**config.mk**
```make
export PLATFORM = asap7
export DESIGN_NAME = time_set_ctrl_flat
export DESIGN_NICKNAME = d
export VERILOG_FILES = /design/src/rtl/time_pkg.sv /design/src/rtl/time_set_ctrl_if.sv /design/src/rtl/time_set_ctrl_debounce.sv /design/src/rtl/time_set_ctrl.sv /design/src/flat_wrapper.sv
export SDC_FILE = /design/constraint.sdc
export NUM_CORES = 1
export LEC_CHECK = 0
export BUFFER_PORTS_ARGS = -buffer_cell BUFx2_ASAP7_75t_R
export CAP_MARGIN = 40
export CORE_MARGIN = 0.5
export CORE_UTILIZATION = 58
export CORNER = TC
export CTS_CLUSTER_DIAMETER = 30
export CTS_CLUSTER_SIZE = 30
export DETAILED_ROUTE_END_ITERATION = 8
export GPL_ROUTABILITY_DRIVEN = 1
export MAX_ROUTING_LAYER = M5
export PLACE_DENSITY = 0.87
export SETUP_SLACK_MARGIN = 5.0
export SYNTH_ARGS = -nofsm -noshare
export SYNTH_HDL_FRONTEND = slang
export SYNTH_SLANG_ARGS = --single-unit
```
**constraint.sdc**
```tcl
# times in ps, capacitances in fF
create_clock -name clk -period 340 [get_ports clk]
set_input_delay 34 -clock clk [delete_from_list [all_inputs] [get_ports clk]]
set_output_delay 34 -clock clk [all_outputs]
set_load 2 [all_outputs]
```
**src/rtl/time_pkg.sv**
```systemverilog
// rtl/time_pkg.sv - field indices and set-mode state enum shared with the time counter
package time_pkg;

  localparam int NUM_FIELDS = 6;
  localparam int FLD_SEC    = 0;
  localparam int FLD_MIN    = 1;
  localparam int FLD_HOUR   = 2;
  localparam int FLD_DAY    = 3;
  localparam int FLD_MONTH  = 4;
  localparam int FLD_YEAR   = 5;

  typedef enum logic [2:0] {
    ST_RUN,
    ST_SET_YEAR,
    ST_SET_MONTH,
    ST_SET_DAY,
    ST_SET_HOUR,
    ST_SET_MIN,
    ST_SET_SEC
  } set_state_e;

  function automatic logic [NUM_FIELDS-1:0] field_onehot(input set_state_e s);
    logic [NUM_FIELDS-1:0] one;
    one = NUM_FIELDS'(1);
    case (s)
      ST_SET_YEAR:  return one << FLD_YEAR;
      ST_SET_MONTH: return one << FLD_MONTH;
      ST_SET_DAY:   return one << FLD_DAY;
      ST_SET_HOUR:  return one << FLD_HOUR;
      ST_SET_MIN:   return one << FLD_MIN;
      ST_SET_SEC:   return one << FLD_SEC;
      default:      return '0;
    endcase
  endfunction

endpackage

```
**src/rtl/time_set_ctrl_if.sv**
```systemverilog
// rtl/time_set_ctrl_if.sv - raw buttons in, run/adjust/up/down controls out
interface time_set_ctrl_if;
  import time_pkg::*;

  logic                  btn_mode;
  logic                  btn_up;
  logic                  btn_down;
  logic                  run;
  logic [NUM_FIELDS-1:0] adjust;
  logic [NUM_FIELDS-1:0] up;
  logic [NUM_FIELDS-1:0] down;

  modport master (output btn_mode, btn_up, btn_down, input run, adjust, up, down);
  modport slave  (input btn_mode, btn_up, btn_down, output run, adjust, up, down);
endinterface

```
**src/rtl/time_set_ctrl_debounce.sv**
```systemverilog
// rtl/time_set_ctrl_debounce.sv - btn_debounce: synchroniser, debounce counter, rising-edge event
module btn_debounce #(
  parameter int DEBOUNCE_CYC = 20
) (
  input  logic clk,
  input  logic rst,
  input  logic btn,
  output logic level,
  output logic evt
);
  localparam int CW = $clog2(DEBOUNCE_CYC + 1);

  logic [1:0]    sync;
  logic          level_q;
  logic [CW-1:0] cnt;

  // the count never passes DEBOUNCE_CYC-1: the flip happens on the edge it would reach DEBOUNCE_CYC
  always_ff @(posedge clk) begin
    if (rst) begin
      sync    <= '0;
      level   <= 1'b0;
      level_q <= 1'b0;
      cnt     <= '0;
      evt     <= 1'b0;
    end else begin
      sync    <= {sync[0], btn};
      level_q <= level;
      evt     <= level & ~level_q;
      if (sync[1] == level) begin
        cnt <= '0;
      end else if (cnt == CW'(DEBOUNCE_CYC - 1)) begin
        cnt   <= '0;
        level <= ~level;
      end else begin
        cnt <= cnt + 1'b1;
      end
    end
  end
endmodule

```
**src/rtl/time_set_ctrl.sv**
```systemverilog
// rtl/time_set_ctrl.sv - set-mode FSM for the clock/calendar; TIME_SET_AUTOREPEAT_EN adds up/down auto-repeat
module time_set_ctrl
  import time_pkg::*;
#(
  parameter int DEBOUNCE_CYC = 20,
  parameter int REPEAT_DELAY = 500,
  parameter int REPEAT_RATE  = 100,
  parameter int TIMEOUT_CYC  = 30000
) (
  input logic           clk,
  input logic           rst,
  time_set_ctrl_if.slave bus
);
  localparam int TW = (TIMEOUT_CYC > 0) ? $clog2(TIMEOUT_CYC + 1) : 1;

  logic mode_lvl, up_lvl, dn_lvl;
  logic mode_evt, up_evt, dn_evt;
  logic any_evt, timeout, strobe_ok, rep_up, rep_dn;
  logic [TW-1:0] idle_cnt;
  set_state_e state, next_state;

  btn_debounce #(.DEBOUNCE_CYC(DEBOUNCE_CYC)) u_mode (
    .clk(clk), .rst(rst), .btn(bus.btn_mode), .level(mode_lvl), .evt(mode_evt));
  btn_debounce #(.DEBOUNCE_CYC(DEBOUNCE_CYC)) u_up (
    .clk(clk), .rst(rst), .btn(bus.btn_up), .level(up_lvl), .evt(up_evt));
  btn_debounce #(.DEBOUNCE_CYC(DEBOUNCE_CYC)) u_down (
    .clk(clk), .rst(rst), .btn(bus.btn_down), .level(dn_lvl), .evt(dn_evt));

  assign any_evt = mode_evt | up_evt | dn_evt;
  // an event in the same cycle counts as activity, so it wins over the timeout
  assign timeout = (TIMEOUT_CYC != 0) && (state != ST_RUN) && !any_evt &&
                   (idle_cnt == TW'(TIMEOUT_CYC));

  always_ff @(posedge clk) begin
    if (rst) state <= ST_RUN;
    else     state <= next_state;
  end

  always_ff @(posedge clk) begin
    if (rst || state == ST_RUN || any_evt) idle_cnt <= '0;
    else if (idle_cnt != TW'(TIMEOUT_CYC)) idle_cnt <= idle_cnt + 1'b1;
  end

  always_comb begin
    next_state = state;
    bus.up     = '0;
    bus.down   = '0;
    if (mode_evt) next_state = (state == ST_SET_SEC) ? ST_RUN : set_state_e'(state + 3'd1);
    else if (timeout) next_state = ST_RUN;
    strobe_ok = (state != ST_RUN) && (next_state == state);
    if (strobe_ok) begin
      if ((up_evt && !dn_evt) || rep_up) bus.up   = field_onehot(state);
      if ((dn_evt && !up_evt) || rep_dn) bus.down = field_onehot(state);
    end
  end

  assign bus.run    = (state == ST_RUN);
  assign bus.adjust = field_onehot(state);

`ifdef TIME_SET_AUTOREPEAT_EN
  localparam int RMAX = (REPEAT_DELAY > REPEAT_RATE) ? REPEAT_DELAY : REPEAT_RATE;
  localparam int RW   = $clog2(RMAX + 1);

  logic [RW-1:0] rep_cnt;
  logic          rep_arm, rep_first, rep_hold, rep_hit;
  logic          unused_lvl;

  assign unused_lvl = mode_lvl;
  // repeat only follows a press that produced a real strobe; a button held through reset never arms it
  assign rep_hold = rep_arm && (up_lvl ^ dn_lvl) && !any_evt;
  assign rep_hit  = rep_hold &&
                    (rep_cnt == (rep_first ? RW'(REPEAT_DELAY - 1) : RW'(REPEAT_RATE - 1)));
  assign rep_up   = rep_hit && up_lvl;
  assign rep_dn   = rep_hit && dn_lvl;

  always_ff @(posedge clk) begin
    if (rst || state == ST_RUN || mode_evt || !(up_lvl ^ dn_lvl)) begin
      rep_arm   <= 1'b0;
      rep_first <= 1'b1;
      rep_cnt   <= '0;
    end else if (up_evt || dn_evt) begin
      rep_arm   <= strobe_ok && (up_evt ^ dn_evt);
      rep_first <= 1'b1;
      rep_cnt   <= '0;
    end else if (rep_arm) begin
      if (rep_hit) begin
        rep_cnt   <= '0;
        rep_first <= 1'b0;
      end else begin
        rep_cnt <= rep_cnt + 1'b1;
      end
    end
  end
`else
  localparam int unused_rep = REPEAT_DELAY + REPEAT_RATE;
  logic unused_lvl;

  assign unused_lvl = ^{mode_lvl, up_lvl, dn_lvl};
  assign rep_up     = 1'b0;
  assign rep_dn     = 1'b0;
`endif
endmodule
```
**src/flat_wrapper.sv**
```systemverilog
// flat-port wrapper written by rule: the top's interface ports become plain ports
module time_set_ctrl_flat import time_pkg::*;
#(
  parameter int DEBOUNCE_CYC = 20,
  parameter int REPEAT_DELAY = 500,
  parameter int REPEAT_RATE  = 100,
  parameter int TIMEOUT_CYC  = 30000
)
  (clk, rst, bus_btn_mode, bus_btn_up, bus_btn_down, bus_run, bus_adjust, bus_up, bus_down);
  time_set_ctrl_if bus_i ();
  input logic clk;
  input logic rst;
  input wire logic [$bits(bus_i.btn_mode)-1:0] bus_btn_mode;
  input wire logic [$bits(bus_i.btn_up)-1:0] bus_btn_up;
  input wire logic [$bits(bus_i.btn_down)-1:0] bus_btn_down;
  output wire logic [$bits(bus_i.run)-1:0] bus_run;
  output wire logic [$bits(bus_i.adjust)-1:0] bus_adjust;
  output wire logic [$bits(bus_i.up)-1:0] bus_up;
  output wire logic [$bits(bus_i.down)-1:0] bus_down;
  assign bus_i.btn_mode = bus_btn_mode;
  assign bus_i.btn_up = bus_btn_up;
  assign bus_i.btn_down = bus_btn_down;
  assign bus_run = bus_i.run;
  assign bus_adjust = bus_i.adjust;
  assign bus_up = bus_i.up;
  assign bus_down = bus_i.down;
  time_set_ctrl #(.DEBOUNCE_CYC(DEBOUNCE_CYC), .REPEAT_DELAY(REPEAT_DELAY), .REPEAT_RATE(REPEAT_RATE), .TIMEOUT_CYC(TIMEOUT_CYC)) u_core (.clk(clk), .rst(rst), .bus(bus_i));
endmodule
```
**asap7_excerpts/config.mk**
```make
# Excerpt of asap7/config.mk
# The design's config.mk overrides what is set with ?=.
export DONT_USE_CELLS          = *x1p*_ASAP7* *xp*_ASAP7*
export DONT_USE_CELLS          += SDF* ICG*
export PLACE_DENSITY ?= 0.60
export MIN_ROUTING_LAYER       ?= M2
export MIN_CLK_ROUTING_LAYER   ?= M4
export MAX_ROUTING_LAYER       ?= M7
```
**asap7_excerpts/tech.lef**
```lef
# Excerpt of asap7/lef/asap7_tech_1x_201209.lef
LAYER M2
  TYPE ROUTING ;
  DIRECTION HORIZONTAL ;
  WIDTH 0.018 ;
  PITCH 0.045 0.036 ;
END M2
LAYER M3
  TYPE ROUTING ;
  DIRECTION VERTICAL ;
  PITCH 0.036 ;
  WIDTH 0.018 ;
END M3
LAYER M4
  TYPE ROUTING ;
  DIRECTION HORIZONTAL ;
  PITCH 0.048 ;
  WIDTH 0.024 ;
END M4
LAYER M5
  TYPE ROUTING ;
  DIRECTION VERTICAL ;
  PITCH 0.048 ;
  WIDTH 0.024 ;
END M5
LAYER M6
  TYPE ROUTING ;
  DIRECTION HORIZONTAL ;
  PITCH 0.064 ;
  WIDTH 0.032 ;
END M6
LAYER M7
  TYPE ROUTING ;
  DIRECTION VERTICAL ;
  PITCH 0.064 ;
  WIDTH 0.032 ;
  TYPE ROUTING ;
  DIRECTION VERTICAL ;
END M7
# Excerpt of asap7/lef/asap7sc7p5t_28_R_1x_220121a.lef
SITE asap7sc7p5t
  CLASS CORE ;
  SIZE 0.054 BY 0.270 ;
END asap7sc7p5t
```
**asap7_excerpts/setRC.tcl**
```tcl
# Excerpt of asap7/setRC.tcl
# Resistance in kohm and capacitance in fF, per um of wire. Final timing uses extracted values instead.
set_layer_rc -layer M2 -resistance 4.62311E-02 -capacitance 1.84542E-01
set_layer_rc -layer M3 -resistance 3.63251E-02 -capacitance 1.53955E-01
set_layer_rc -layer M4 -resistance 2.03083E-02 -capacitance 1.89434E-01
set_layer_rc -layer M5 -resistance 1.93005E-02 -capacitance 1.71593E-01
set_layer_rc -layer M6 -resistance 1.18619E-02 -capacitance 1.76146E-01
set_layer_rc -layer M7 -resistance 1.25311E-02 -capacitance 1.47030E-01
set_wire_rc -signal -resistance 3.23151E-02 -capacitance 1.73323E-01
set_wire_rc -clock -resistance 5.13971E-02 -capacitance 1.44549E-01
```
**asap7_excerpts/cells.lib**
```liberty
/* An excerpt, not the whole library; the values are those that the flow read. It holds, for a
   selection of cell families, the type with the most instances after synthesis of the first run.
   Some cells of the worst setup path after synthesis of the first run are included. Delay tables
   are given for some arcs of that path. Of an arc's conditions, only those that set its delay on
   the path are kept. All files have the units and conditions of the first. Everything else is left
   out. */
/* asap7/lib/NLDM/asap7sc7p5t_INVBUF_RVT_TT_nldm_220122.lib.gz */
library (asap7sc7p5t_INVBUF_RVT_TT_nldm_211120) {
  delay_model : table_lookup;
  capacitive_load_unit (1,ff);
  leakage_power_unit : "1pW";
  time_unit : "1ps";
  voltage_unit : "1V";
  nom_temperature : 25;
  nom_voltage : 0.7;
  operating_conditions (PVT_0P7V_25C) {
    process : 1;
    temperature : 25;
    voltage : 0.7;
  }
  cell (INVx1_ASAP7_75t_R) {
    area : 0.04374;
    leakage_power () {
      value : 51.1588;
    }
    pin (Y) {
      direction : output;
      function : "!A";
    }
    pin (A) {
      direction : input;
      capacitance : 0.619928;
    }
  }
}
/* asap7/lib/NLDM/asap7sc7p5t_SEQ_RVT_TT_nldm_220123.lib */
library (asap7sc7p5t_SEQ_RVT_TT_nldm_220123) {
  cell (DFFHQNx1_ASAP7_75t_R) {
    area : 0.2916;
    leakage_power () {
      value : 229.737;
    }
    pin (QN) {
      direction : output;
      function : "IQN";
    }
    pin (CLK) {
      direction : input;
      capacitance : 0.474736;
    }
    pin (D) {
      direction : input;
      capacitance : 0.558822;
    }
    ff (IQN,IQNN) {
      clocked_on : "CLK";
      next_state : "!D";
    }
  }
}
/* asap7/lib/NLDM/asap7sc7p5t_SIMPLE_RVT_TT_nldm_211120.lib.gz */
library (asap7sc7p5t_SIMPLE_RVT_TT_nldm_211120) {
  lu_table_template (delay_template_7x7_x1) {
    variable_1 : input_net_transition;
    variable_2 : total_output_net_capacitance;
  }
  cell (AND2x4_ASAP7_75t_R) {
    area : 0.1458;
    pin (Y) {
      direction : output;
      function : "(A * B)";
      timing () {
        related_pin : "B";
        timing_sense : positive_unate;
        timing_type : combinational;
        cell_rise (delay_template_7x7_x1) {
          index_1 ("5, 10, 20, 40, 80, 160, 320");
          index_2 ("2.88, 5.76, 11.52, 23.04, 46.08, 92.16, 184.32");
          values ( \
            "18.6756, 22.2682, 28.5449, 40.2857, 63.2685, 109.031, 200.424", \
            "20.1789, 23.7591, 30.0405, 41.7883, 64.7817, 110.548, 201.936", \
            "23.3771, 26.9482, 33.2286, 44.9868, 67.9941, 113.772, 205.17", \
            "28.2726, 31.9331, 38.3142, 50.109, 73.11, 118.879, 210.289", \
            "34.775, 38.4717, 44.768, 56.6828, 79.77, 125.643, 216.998", \
            "43.2358, 47.1337, 53.5716, 65.3114, 88.4222, 134.665, 225.958", \
            "53.4335, 57.8262, 64.5998, 76.3532, 99.2799, 145.099, 236.736" \
          );
        }
      }
    }
    pin (A) {
      direction : input;
      capacitance : 1.02282;
    }
    pin (B) {
      direction : input;
      capacitance : 0.986417;
    }
  }
  cell (AND3x1_ASAP7_75t_R) {
    area : 0.08748;
    leakage_power () {
      value : 100.76;
    }
    pin (Y) {
      direction : output;
      function : "(A * B * C)";
    }
    pin (A) {
      direction : input;
      capacitance : 0.589755;
    }
    pin (B) {
      direction : input;
      capacitance : 0.553015;
    }
    pin (C) {
      direction : input;
      capacitance : 0.55229;
    }
  }
  cell (OR5x1_ASAP7_75t_R) {
    area : 0.11664;
    pin (Y) {
      direction : output;
      function : "(A) + (B) + (C) + (D) + (E)";
      timing () {
        related_pin : "B";
        timing_sense : positive_unate;
        timing_type : combinational;
        cell_fall (delay_template_7x7_x1) {
          index_1 ("5, 10, 20, 40, 80, 160, 320");
          index_2 ("0.72, 1.44, 2.88, 5.76, 11.52, 23.04, 46.08");
          values ( \
            "40.2912, 44.8073, 52.0783, 63.9474, 84.4972, 122.653, 197.505", \
            "41.3453, 45.8883, 53.1285, 65.0112, 85.5596, 123.711, 198.561", \
            "43.4673, 48.015, 55.2629, 67.1346, 87.6673, 125.863, 200.691", \
            "47.8563, 52.3407, 59.5825, 71.4489, 92.0036, 130.148, 205.004", \
            "55.5851, 60.2643, 67.7799, 79.8665, 100.514, 138.732, 213.563", \
            "67.1004, 71.9537, 79.4567, 91.8224, 112.855, 151.625, 226.544", \
            "84.306, 89.5504, 97.5761, 110.228, 131.456, 170.203, 245.729" \
          );
        }
      }
    }
    pin (A) {
      direction : input;
      capacitance : 0.516661;
    }
    pin (B) {
      direction : input;
      capacitance : 0.469667;
    }
    pin (C) {
      direction : input;
      capacitance : 0.468006;
    }
    pin (D) {
      direction : input;
      capacitance : 0.468636;
    }
    pin (E) {
      direction : input;
      capacitance : 0.505944;
    }
  }
  cell (XOR2x2_ASAP7_75t_R) {
    area : 0.16038;
    pin (Y) {
      direction : output;
      function : "(A * !B) + (!A * B)";
      timing () {
        related_pin : "B";
        timing_sense : negative_unate;
        timing_type : combinational;
        when : "A";
        cell_rise (delay_template_7x7_x1) {
          index_1 ("5, 10, 20, 40, 80, 160, 320");
          index_2 ("1.44, 2.88, 5.76, 11.52, 23.04, 46.08, 92.16");
          values ( \
            "32.5345, 36.3248, 42.84, 54.7157, 77.7193, 123.356, 214.509", \
            "34.2749, 38.0655, 44.5554, 56.4433, 79.4343, 125.095, 216.234", \
            "37.7394, 41.5295, 48.0387, 59.902, 82.9035, 128.555, 219.702", \
            "43.6157, 47.4716, 53.9766, 65.8144, 88.7999, 134.452, 225.6", \
            "52.0016, 55.7896, 62.2897, 74.1808, 97.1982, 142.854, 233.986", \
            "63.9462, 67.7605, 74.2719, 86.1931, 109.219, 154.952, 246.014", \
            "81.2097, 85.0174, 91.5746, 103.507, 126.559, 172.199, 263.328" \
          );
        }
      }
    }
    pin (A) {
      direction : input;
      capacitance : 0.920837;
    }
    pin (B) {
      direction : input;
      capacitance : 0.972031;
    }
  }
}
```
# Word-level counts from Yosys, hierarchy flattened
# Cells that the tools add are included.
[op_classes] muxes=8 add_sub_neg=5 n_reduce_logical=18 eq_ne=15 n_bitwise=14
[op_table] op="$pmux W6 S6" n=1
[op_table] op="$mux W6" n=4
[op_table] op="$add A15 B1 Y15 const B" n=1
[op_table] op="$add A5 B1 Y5 const B" n=3
[op_table] op="$eq A15 B15 Y1 const B" n=1
[op_table] op="$eq A5 B5 Y1 const B" n=3
[op_table] op="$ne A15 B15 Y1 const B" n=1
[op_table] op="$eq A3 B3 Y1 const B" n=3
[op_table] op="$mux W3" n=3
[op_table] op="$not A1 Y1" n=9
[op_table] op="$reduce_or A3 Y1" n=3
[op_table] op="$eq A3 B2 Y1 const B" n=2
[op_table] op="$reduce_and A2 Y1" n=3
[op_table] op="$logic_and A1 B1 Y1" n=5
[op_table] op="$add A3 B1 Y3 const B" n=1
[op_table] op="$and A1 B1 Y1" n=3
[op_table] op="$eq A1 B1 Y1" n=3
[op_table] op="$eq A3 B1 Y1 const B" n=1
[op_table] op="$eq A3 B3 Y1" n=1
[op_table] op="$logic_not A1 Y1" n=3
[op_table] op="$logic_not A3 Y1" n=1
[op_table] op="$reduce_bool A3 Y1" n=1
[op_table] op="$logic_or A1 B1 Y1" n=2
[op_table] op="$or A1 B1 Y1" n=2
[word_totals] ff_bits=48 word_cells=77

# Longest topological paths before layout
# Gate-level depths: netlist of the first run.
[logic_depth] word_depth=10 depth_mapped=6 depth_no_buf=4

# Cells and area by module
# From an unflattened synthesis of the first run, not the netlist that was laid out.
[hier_totals] hier_cells=253 area_unflattened_um2=32.645
[by_module_without_submodules] mod="btn_debounce" area_each_um2=5.949 n_inst=3 seq_area_each_um2=2.916 cells_each=43
[by_module_without_submodules] mod="time_set_ctrl" area_each_um2=14.799 n_inst=1 seq_area_each_um2=5.249 cells_each=124

# Worst setup path after synthesis of the first run
# OpenSTA, ideal clock, no wires.
[synth_path] kind="reg-to-reg" startpoint="reg u_core.idle_cnt[1]" endpoint="reg u_core.idle_cnt[8]" stages_incl_launch_ff=5 arrival_time_ps=232.3 path_buffers=0 t_required_ps=325.5 path_slack_ps=93.2 cell_sequence="DFFHQNx1 OR5x1 OR4x1 XOR2x2 AND2x4"
[synth_via] elab_chain_len=1 word_cells_on_any_way=2 classes_between="add/sub: 1; eq/ne: 1"
[synth_lines] element="start: declaration" line="time_set_ctrl.sv:19" text="logic [TW-1:0] idle_cnt;"
[synth_lines] element="start signal: assignment" line="time_set_ctrl.sv:41" text="else if (idle_cnt != TW'(TIMEOUT_CYC)) idle_cnt <= idle_cnt + 1'b1;"
[synth_lines] element="$add A15 B1 Y15 / $ne A15 B15 Y1 (equally long branches)" line="time_set_ctrl.sv:41"
# Several ways; a longest one is shown, not always the timed one.
# A chain may end at the register's enable or synchronous reset.

# Worst setup path in the final report of the first run
[layout_path] startpoint="reg u_core.state[2]" endpoint="out bus_down[3]"
[layout_via] elab_chain_len=8 word_cells_on_any_way=18 classes_between="add/sub: 1; eq/ne: 7; mux: 6; reduce/logical: 4"
[layout_lines] element="start: declaration" line="time_set_ctrl.sv:20" text="set_state_e state, next_state;"
[layout_lines] element="start signal: assignment" line="time_set_ctrl.sv:36" text="else state <= next_state;"
[layout_lines] element="branches (longest 7 deep; another with $add A3 B1 Y3)"
[layout_lines] element="$mux W6 (*)" line="time_set_ctrl.sv:51" text="if (strobe_ok) begin"
[layout_lines] element="end: declaration" line="flat_wrapper.sv:19" text="output wire logic [$bits(bus_i.down)-1:0] bus_down;"
# Every way passes the cells marked *.

# Cells and area after synthesis of the first run, for the excerpt's cell types
[synth_cell_usage] cell_type="DFFHQNx1" n=48 total_area_um2=13.997
[synth_cell_usage] cell_type="AND3x1" n=28 total_area_um2=2.449
[synth_cell_usage] cell_type="INVx1" n=23 total_area_um2=1.006
[synth_cell_usage] cell_type="XOR2x2" n=9 total_area_um2=1.443
[synth_cell_usage] cell_type="OR5x1" n=3 total_area_um2=0.350
[synth_cell_usage] cell_type="AND2x4" n=1 total_area_um2=0.146
[synth_cell_usage] cell_type="types not in the excerpt (18)" n=115 total_area_um2=11.095
[synth_cell_usage] cell_type="all cells" n=227 total_area_um2=30.487

# Slew, load and delay along the worst setup path after synthesis of the first run
# OpenSTA, ideal clock, no wires.
[synth_path_start] kind="reg-to-reg" launch_clock_arrival_ps=0.0
[synth_path_arcs] cell_type="DFFHQNx1" pins="CLK->QN" edges="rise->fall" in_slew_ps=0.0 fanout=6 load_fF=4.45 arc_delay_ps=64.0 t_out_ps=64.0
[synth_path_arcs] cell_type="OR5x1" pins="B->Y" edges="fall->fall" in_slew_ps=44.8 fanout=5 load_fF=3.17 arc_delay_ps=61.8 t_out_ps=125.7
[synth_path_arcs] cell_type="OR4x1" pins="D->Y" edges="fall->fall" in_slew_ps=33.7 fanout=3 load_fF=2.46 arc_delay_ps=50.6 t_out_ps=176.3
[synth_path_arcs] cell_type="XOR2x2" pins="B->Y" edges="fall->rise" in_slew_ps=26.1 fanout=1 load_fF=0.99 arc_delay_ps=38.3 t_out_ps=214.7
[synth_path_arcs] cell_type="AND2x4" pins="B->Y" edges="rise->rise" in_slew_ps=11.0 fanout=1 load_fF=0.56 arc_delay_ps=17.6 t_out_ps=232.3
[synth_path_end] arrival_time_ps=232.3 t_required_ps=325.5 path_slack_ps=93.2

==> results of run 1 <==
-- cells in the final DEF (no fill, tap or decap), drive strengths merged, types with 3 or more instances in the layout --
master and count:
XNOR2 5, OR4 10, DFFHQN 48, XOR2 9
OR2 3, AND3 31, NOR2 17, AND2 18
NAND2 15, AO21 4, INV 25, OR5 3
AND4 3, OAI21 7, BUF 35, OR3 15
OA211 5
-- tightest hold or removal path: stages --
cell and delay (ps):
BUFx2 13, BUFx2 28, NOR2x1 13
-- kinds of logic after synthesis --
group	Yosys count	share of synthesized area (%)
compound gates	17	6.12
flops	48	45.9
buf+inv	33	6.12
simple gates	115	34.4
xor+xnor	14	7.41
-- state kept, by name (all words and copies together), names as in the netlist, 2 cells and up --
signal              count
u_core.u_mode.cnt       5
u_core.u_up.cnt         5
u_core.u_down.sync      2
u_core.u_mode.sync      2
u_core.state            3
u_core.u_down.cnt       5
u_core.u_up.sync        2
u_core.idle_cnt        15
-- report_power, final --
| part | leakage [uW] | total (uW) | internal, uW | switching (uW) |
|---|---|---|---|---|
| registers | 0.0105 | 167 | 166 | 0.999 |
| logic | 0.0199 | 6.76 | 3.61 | 3.13 |
| clock network | 0.000637 | 77.1 | 20.0 | 57.1 |
-- worst max path at each step --
stage | cells after the start | from | end | slack [ps]
floorplan | 4 | u_core.idle_cnt[1] | u_core.idle_cnt[8] | 93
global placement | 4 | u_core.idle_cnt[0] | u_core.idle_cnt[8] | 86
detailed placement | 4 | u_core.idle_cnt[1] | u_core.idle_cnt[8] | 83
CTS | 4 | u_core.u_mode.evt | bus_up[1] | 56
global route | 4 | u_core.state[2] | bus_adjust[3] | 44
finish | 4 | u_core.state[2] | bus_down[3] | 55
-- layer usage --
| layer | part of all wire (%) | vias up |
|---|---|---|
| M1 | - | 805 |
| M2 | 40 | 1015 |
| M3 | 51 | 75 |
| M4 | 6.5 | 19 |
| M5 | 2.6 | 0 |
| M6 | 0 | 0 |
| M7 | 0 | - |
-- area by class of cell --
cell class	count	share of cell area, %
clock buffer	5	1.07
clock inverter	3	1.37
inverter	23	2.94
multi-input combinational	146	42.8
sequential	48	41.0
tap	52	4.44
timing repair buffer	30	6.40
-- what timing repair did --
action	in CTS	in global routing
setup buffers	0	0
hold buffers	4	3
endpoints found under the hold margin	9	3
-- per-stage QoR --
stage	hold WS (ps)	setup slack [ps]	total power [uW]
final	10.9	55.2	251
after global routing	9.62	44.0	257
after CTS	1.46	55.7	251
after detailed placement	50.5	83.5	181
after global placement	49.0	86.4	181
after floorplan	40.0	93.2	180
==> impl_metrics.ini, run 1 <==
[global_routing]
use_m2_pct = 16.4
use_m3_pct = 16.7
use_m4_pct = 3.14
grt_overflow_total = 0
grt_max_degree = 21
top_usage_layer = M3
grt_usage_pct = 10.5
grt_pass1_vias = 1840
grt_first_pass_wirelength_um = 707

[worst_setup_path]
path_cells = INVx1 > OR3x1 > NOR2x1 > BUFx2
r2r-start = u_core.idle_cnt[1]
crit_path_end_kind = primary output
critPathArrivalTime_ps = 251
startpoint_type = register
slowest_delay_ps = 88
critPathTopFamily = flip-flops
worstRegToRegCells = 4
crit_fanout = 8
cp_slowest_cell = DFFHQNx1
r2r-end = u_core.idle_cnt[8]
cp.required_ps = 306
setup.worst_path.class = register to primary output
cp_num_buf_inv = 2
r2r_setup_slack_ps = 79

[status]
status = complete, no violations

[clocking]
clkSinkCount = 48
clk_pin_slew_ps = 47
clk_latency_ps = 57
cts.root.buffer_cell = BUFx2
cts_max_level = 2
numCtsBuffers = 5
cts_resized = 0
cts_tree = done
ctsLongestPathBuffers = 2

[floorplanning]
die_h_um = 8.25
ios = 24
die-area_um2 = 68.1
die-width_um = 8.25
start_util_pct = 60.5
fp.coreArea_um2 = 50.4
rows = 26

[layout]
final_layout_size_suffix_gt1_share_pct = 31.8
num_antenna_cells = 0
final_util_pct = 67.8
multi_input_area_um2 = 14.6
area_growth_pct = 12.1
fillers = 233
fin_cells = 307
stdcell_area_um2 = 34.2
seqCellArea_um2 = 14.0
layout.nets = 259

[placed_design]
port_buffers = 23
placed_area_um2 = 32.8
placed_cells = 292
gp_congestion = 0.578
dpl.hpwl_um = 304

[timing]
tns_ps = 0
slew_viol_final = 0
period_share_pct = 83.8
hold_viol = 0
relSlewSlack_pct = 62.9
fmax_mhz = 3510
period_minus_slack_ps = 285
setup_viol = 0
skew_ps = 5.92
rsz0062_at_grt = false
worst_slew_pin_slew_ps = 119

[synth]
synth_top_area_cell = DFFHQNx1
synthTopCellsByCount = DFFHQNx1 (48), AND3x1 (28), INVx1 (23), AND2x2 (17), NOR2x1 (16)
syn_nets = 232
yosys.area.top_type_share_pct = 45.9
synth_area_per_cell_um2 = 0.134
syn-cell-area_um2 = 30.5
synth_ff_type = DFFHQNx1
synth_area_leaders = DFFHQNx1 (46%), AND3x1 (8.0%), AND2x2 (4.9%)
yosysWarnings = 1
synth-async-reset-ratio_pct = 0
synth.most_common_cell = DFFHQNx1
netlist_instances = 227
ys_ff_latch = 48
ys_types = 24
synth-seq-area-share_pct = 45.9

[hold_path]
min_to = u_core.u_down.sync[1]
min_from = rst
holdPathStages = 3
hold_path.class = input port to register

[detailed_routing]
dr_wl_m4_um = 27
drc = 0
viasPerCell = 6.23
route.layer.m2.wl_um = 165
m3_length_um = 212
drtIter0Drc = 13
postRouteAntennaNets = 0
drt-total-wl_um = 416
first_pass_iters = 2
wl_per_cell_um = 1.36
vias = 1914

[power_and_ir_drop]
power_density_mw_per_mm2 = 7350
ir_worst_vdd_v = 0.00228
power_leakage_uw = 0.0311

[run]
maxCapViolCount = 0
Note: power is estimated with default switching activity, not from simulation.
==> run 2: changes to the inputs <==
--- a/config.mk
+++ b/config.mk
@@ -5,17 +5,18 @@
 export SDC_FILE = /design/constraint.sdc
 export NUM_CORES = 1
 export LEC_CHECK = 0
+export ABC_AREA = 1
 export BUFFER_PORTS_ARGS = -buffer_cell BUFx2_ASAP7_75t_R
 export CAP_MARGIN = 40
 export CORE_MARGIN = 0.5
-export CORE_UTILIZATION = 58
+export CORE_UTILIZATION = 53
 export CORNER = TC
 export CTS_CLUSTER_DIAMETER = 30
 export CTS_CLUSTER_SIZE = 30
 export DETAILED_ROUTE_END_ITERATION = 8
 export GPL_ROUTABILITY_DRIVEN = 1
 export MAX_ROUTING_LAYER = M5
-export PLACE_DENSITY = 0.87
+export PLACE_DENSITY = 0.84
 export SETUP_SLACK_MARGIN = 5.0
 export SYNTH_ARGS = -nofsm -noshare
 export SYNTH_HDL_FRONTEND = slang
==> constraint.sdc (replaced) <==
# times in ps, capacitances in fF
create_clock -name clk -period 240 [get_ports clk]
set_input_delay 24 -clock clk [delete_from_list [all_inputs] [get_ports clk]]
set_output_delay 24 -clock clk [all_outputs]
set_load 2 [all_outputs]
==> impl_metrics.ini, run 2 <==
[hold_path]
hold_path.class = input port to register

[worst_setup_path]
path_cells = NAND2x1 > NOR2x1 > NAND2x1 > NOR3x1 > NOR2x1 > NOR2x1 > AOI21x1 > NAND2x2 > NOR2x1 > BUFx3
crit_path_end_kind = primary output
startpoint_type = register
cp_slowest_cell = DFFHQNx1
setup.worst_path.class = register to primary output
cp_common_cell = NOR2x1
cp.required_ps = 216
slowest_delay_ps = 72
critPathArrivalTime_ps = 339
crit_fanout = 5

[timing]
period_share_pct = 151
fin_ws_ps = -123
rsz0062_at_grt = true
hold_viol = 0
fmax_mhz = 2750
relSlewSlack_pct = 77.5
period_minus_slack_ps = 363
tns_ps = -1686
slew_viol_final = 0
worst_slew_pin_slew_ps = 71.9
skew_ps = 7.31
setup_viol = 26

[layout]
fillers = 275
area_growth_pct = 32.1
layout.nets = 382
final_cell_mix = BUFx3 (59), DFFHQNx1 (48), INVx1 (40), NOR2x1 (38), NAND2x1 (26)
fin_cells = 436
final_layout_size_suffix_gt1_share_pct = 39.4
regMostFlops = u_core.idle_cnt
num_antenna_cells = 0
layout_commonest_cell = BUFx3
largest_reg_flops = 15
final_util_pct = 72.9

[floorplanning]
die-area_um2 = 82.3
fp.coreArea_um2 = 62.6
rows = 29
die_h_um = 9.07
ios = 24
die-width_um = 9.07
start_util_pct = 55.2

[power_and_ir_drop]
ir_worst_vdd_v = 0.00235
p_int_uw = 270
power_leakage_uw = 0.0515
pwr-share-comb_pct = 2.7
pwr-share-seq_pct = 65.9
clkPwrFrac_pct = 31.4
switchingPower_uw = 90.4
power.share.switching_pct = 25.1
power_density_mw_per_mm2 = 7890

[global_routing]
grt_first_pass_wirelength_um = 1040
grt_overflow_total = 0
grt_usage_pct = 13.1
grt_pass1_vias = 2441
grt_max_degree = 17

[clocking]
clkSinkCount = 48
numCtsBuffers = 5
clk_latency_ps = 60
clk_pin_slew_ps = 50
cts_tree = done
cts_max_level = 2
ctsLongestPathBuffers = 2
cts.root.buffer_cell = BUFx2

[detailed_routing]
vias = 2576
postRouteAntennaNets = 0
m3_length_um = 320
drt-total-wl_um = 630
route.layer.m2.wl_um = 242
drc = 0
top_layer_used = M5
drtIter0Drc = 48
first_pass_iters = 4
viasPerCell = 5.91
wl_per_cell_um = 1.44
dr_wl_m4_um = 51

[synth]
syn-cell-area_um2 = 34.5
yosysWarnings = 1
synth-async-reset-ratio_pct = 0
ys_types = 26
syn_nets = 294
synth_top_area_cell = DFFHQNx1
ys_ff_latch = 48
synthTopCellsByCount = DFFHQNx1 (48), INVx1 (46), NOR2x1 (42), NAND2x1 (29), AND3x1 (27)
netlist_instances = 289
synth_area_per_cell_um2 = 0.119
synth_ff_type = DFFHQNx1
synth_area_leaders = DFFHQNx1 (41%), NOR2x1 (11%), NAND2x1 (7.3%)
yosys.area.top_type_share_pct = 40.5
synth.most_common_cell = DFFHQNx1
synth-seq-area-share_pct = 40.5

[status]
violations = negative setup slack
status = complete, but fails checks

[placed_design]
gp_congestion = 0.606
dpl.hpwl_um = 412
port_buffers = 23
placed_cells = 406

[run]
maxCapViolCount = 0
==> run 2: changes by cell type after synthesis, sizes merged, moves of 10 or more <==
| cell | before | now |
|---|---|---|
| NAND2 | 15 | 30 |
| OA21 | 0 | 10 |
| INV | 23 | 49 |
| NOR2 | 17 | 42 |
==> run 2: timing repair <==
item,CTS,global route
gates cloned,1,0
endpoints found under the setup margin,27,33
hold endpoints to repair,7,0
pin swaps,14,18
setup buffers,10,13
resized for setup,41,18
hold buffers,7,0
==> run 2: layer usage <==
layer  track usage [%]  vias up
M4                2.13       18
M5                2.97        0
M1                   -     1100
M2                22.8     1347
M7                   -        -
M6                   -        0
M3                20.8      111
==> run 2: layout make-up <==
class / count / area (um^2) / area share [%]
Inverter: 49 / 2.41 / 5.27
Clock inverter: 3 / 0.277 / 0.607
Timing Repair Buffer: 86 / 8.22 / 18.0
Clock buffer: 5 / 0.365 / 0.799
Multi-Input combinational cell: 187 / 18.7 / 40.9
Sequential cell: 48 / 14.0 / 30.7
Tap cell: 58 / 1.69 / 3.71
==> run 2: per-stage QoR <==
step / total power [uW] / area, um^2 / setup slack, ps / hold slack [ps]
3_5_place_dp: 256 / 41.2 / -49.3 / 48.2
5_1_grt: 368 / 45.6 / -141 / 6.95
2_1_floorplan: 254 / 34.7 / -23.5 / 31.1
4_1_cts: 361 / 44.5 / -117 / 9.55
3_3_place_gp: 256 / 41.2 / -46.0 / 47.7
6_report: 360 / 45.6 / -123 / 11.2
==> run 2: critical path, delay by kind of cell, from the launching register on <==
family                 cells  cell delay (ps)
AO/OA/AOI/OAI              1               29
buffers and inverters      1               19
flip-flops                 1               72
AND/OR/NAND/NOR            8              156
==> run 2: logic make-up (layout without fill, tap and decap cells) <==
| family | after synthesis | in the layout | share of synthesized area (%) |
|---|---|---|---|
| AOI/OAI and AO/OA | 40 | 40 | 12.2 |
| buffers and inverters | 55 | 143 | 8.02 |
| DFF | 48 | 48 | 40.5 |
| and+or+nand+nor | 146 | 147 | 39.3 |
==> run 2: final timing paths <==
kind                      endpoint  cells past startpoint             startpoint  slack [ps]
max                    bus_down[0]                     10     u_core.idle_cnt[1]        -123
min          u_core.u_down.sync[0]                      4           bus_btn_down          11
max reg2reg    u_core.idle_cnt[14]                      8     u_core.idle_cnt[2]         -33
min reg2reg  u_core.u_down.sync[1]                      1  u_core.u_down.sync[0]          43
==> run 2: power groups by stage <==
stage               Clock [uW]  Combinational [uW]  Sequential [uW]
floorplan                    0                5.80              248
CTS                        114                9.75              237
detailed placement           0                7.79              248
finish                     113                9.80              237
global route               121                10.3              237
global placement             0                7.66              248
==> run 3: changes to the inputs <==
--- a/config.mk
+++ b/config.mk
@@ -5,8 +5,7 @@
 export SDC_FILE = /design/constraint.sdc
 export NUM_CORES = 1
 export LEC_CHECK = 0
-export ABC_AREA = 1
-export BUFFER_PORTS_ARGS = -buffer_cell BUFx2_ASAP7_75t_R
+export BUFFER_PORTS_ARGS = -buffer_cell BUFx3_ASAP7_75t_R
 export CAP_MARGIN = 40
 export CORE_MARGIN = 0.5
 export CORE_UTILIZATION = 53
==> impl_metrics.ini, run 3 (synthesis gave the netlist of run 1 again) <==
[status]
status = complete, but fails checks
violations = negative setup slack

[timing]
hold_viol = 0
setup_viol = 15
relSlewSlack_pct = 82.2
period_share_pct = 107
rsz0062_at_grt = true
worst_slew_pin_slew_ps = 57.0
slew_viol_final = 0
fin_ws_ps = -17.7
skew_ps = 6.80
fmax_mhz = 3880
period_minus_slack_ps = 258

[layout]
area_growth_pct = 25.7
final_cell_mix = BUFx3 (54), DFFHQNx1 (48), AND3x1 (25), INVx1 (19)
multi_input_area_um2 = 15.1
layout.nets = 294
stdcell_area_um2 = 38.3
final_layout_size_suffix_gt1_share_pct = 43.4
num_antenna_cells = 0
fillers = 259
regMostFlops = u_core.idle_cnt
seqCellArea_um2 = 14.0
largest_reg_flops = 15
layout_commonest_cell = BUFx3

[worst_setup_path]
cp_num_buf_inv = 3
critPathTopFamily = flip-flops
path_cells = BUFx3 > INVx3 > OR3x1 > NOR2x1 > BUFx3
cp.required_ps = 216
crit_path_end_kind = primary output
r2r-start = u_core.state[2]
r2r-end = u_core.state[1]
slowest_delay_ps = 63
cp_common_cell = BUFx3
startpoint_type = register
r2r_setup_slack_ps = 2
crit_fanout = 6
setup.worst_path.class = register to primary output
worstRegToRegCells = 6
critPathArrivalTime_ps = 234
cp_slowest_cell = DFFHQNx1

[power_and_ir_drop]
total_power_uw = 398
ir_worst_vdd_v = 0.00334
power.share.switching_pct = 22.1
pwr-share-seq_pct = 59.6
power_leakage_uw = 0.0413
power_density_mw_per_mm2 = 10400
pwr-share-comb_pct = 2.9
clkPwrFrac_pct = 37.5
p_int_uw = 310
switchingPower_uw = 87.9

[clocking]
cts.root.buffer_cell = BUFx2
cts_max_level = 2
numCtsBuffers = 5
clkSinkCount = 48
ctsLongestPathBuffers = 2
clk_pin_slew_ps = 47
cts_tree = done
clk_latency_ps = 59

[global_routing]
grt_usage_pct = 10.4
grt_pass1_vias = 1861
grt_overflow_total = 0
grt_max_degree = 17
grt_first_pass_wirelength_um = 795

[floorplanning]
die-area_um2 = 73.7
die-width_um = 8.58
die_h_um = 8.58
start_util_pct = 55.7
fp.coreArea_um2 = 54.7
ios = 24
rows = 27

[placed_design]
gp_congestion = 0.571
port_buffers = 23
dpl.hpwl_um = 332
placed_area_um2 = 34.7

[hold_path]
hold_path.class = input port to register
min_to = u_core.u_down.sync[0]
holdPathStages = 4
min_from = bus_btn_down

[detailed_routing]
drt-total-wl_um = 468
wl_per_cell_um = 1.36
postRouteAntennaNets = 0
viasPerCell = 5.88
drtIter0Drc = 38
vias = 2021
first_pass_iters = 4
drc = 0

[run]
maxCapViolCount = 0
[run 3: cell type report]
type | instances | area share, %
clock inverter | 2 | 0.495
tap | 54 | 4.11
multi-input combinational | 147 | 39.3
sequential | 48 | 36.5
timing repair buffer | 64 | 14.6
inverter | 23 | 2.85
clock buffer | 6 | 2.09
[run 3: through the flow]
stage	hold slack (ps)	TNS, ps	cells	setup slack, ps	util (%)
6_report	9.41	-225	344	-17.7	70.0
5_1_grt	4.92	-393	344	-28.5	70.0
4_1_cts	7.20	-227	335	-19.8	67.8
3_5_place_dp	45.5	0	311	11.5	63.4
3_3_place_gp	45.2	0	311	13.8	63.4
2_1_floorplan	30.0	-2.23	227	-2.23	-
[run 3: power by group through the flow]
stage	clock (uW)	combinational (uW)	sequential [uW]
5_1_grt	157	12.2	237
2_1_floorplan	0	6.73	248
6_report	149	11.6	237
3_5_place_dp	0	9.17	248
4_1_cts	150	11.4	237
3_3_place_gp	0	9.09	248
[run 3: worst max-delay path by stage]
| stage | endpoint | start | cells after the start |
|---|---|---|---|
| after floorplan | u_core.idle_cnt[8] | u_core.idle_cnt[0] | 5 |
| after global routing | bus_up[0] | u_core.state[0] | 5 |
| after CTS | bus_up[0] | u_core.state[0] | 5 |
| after global placement | u_core.idle_cnt[8] | u_core.idle_cnt[2] | 4 |
| after detailed placement | u_core.idle_cnt[8] | u_core.idle_cnt[2] | 4 |
| final | bus_up[0] | u_core.state[0] | 5 |
[run 3: repair_timing]
action | 4_1_cts | 5_1_grt
hold endpoints to repair | 12 | 0
gates resized for setup | 7 | 9
hold buffers | 8 | 0
setup buffers | 8 | 8
setup endpoints to repair | 18 | 23
gates cloned | 0 | 1
pin swaps | 8 | 6
[run 3: tightest hold or removal path, delay by kind of cell]
family                 cells  cell delay, ps
and+or+nand+nor            1              17
buffers and inverters      3              47
[run 3: layer usage]
metal  vias to the layer above  part of all wire (%)  global-route usage (%)  wire, um
M1                         875                     -                       -         -
M2                        1066                    41                    18.0       193
M3                          69                    50                    15.9       233
M4                          11                   6.0                    2.75        28
M5                           0                   2.4                    2.59        11
M6                           0                     0                       -         0
M7                           -                     0                       -         0
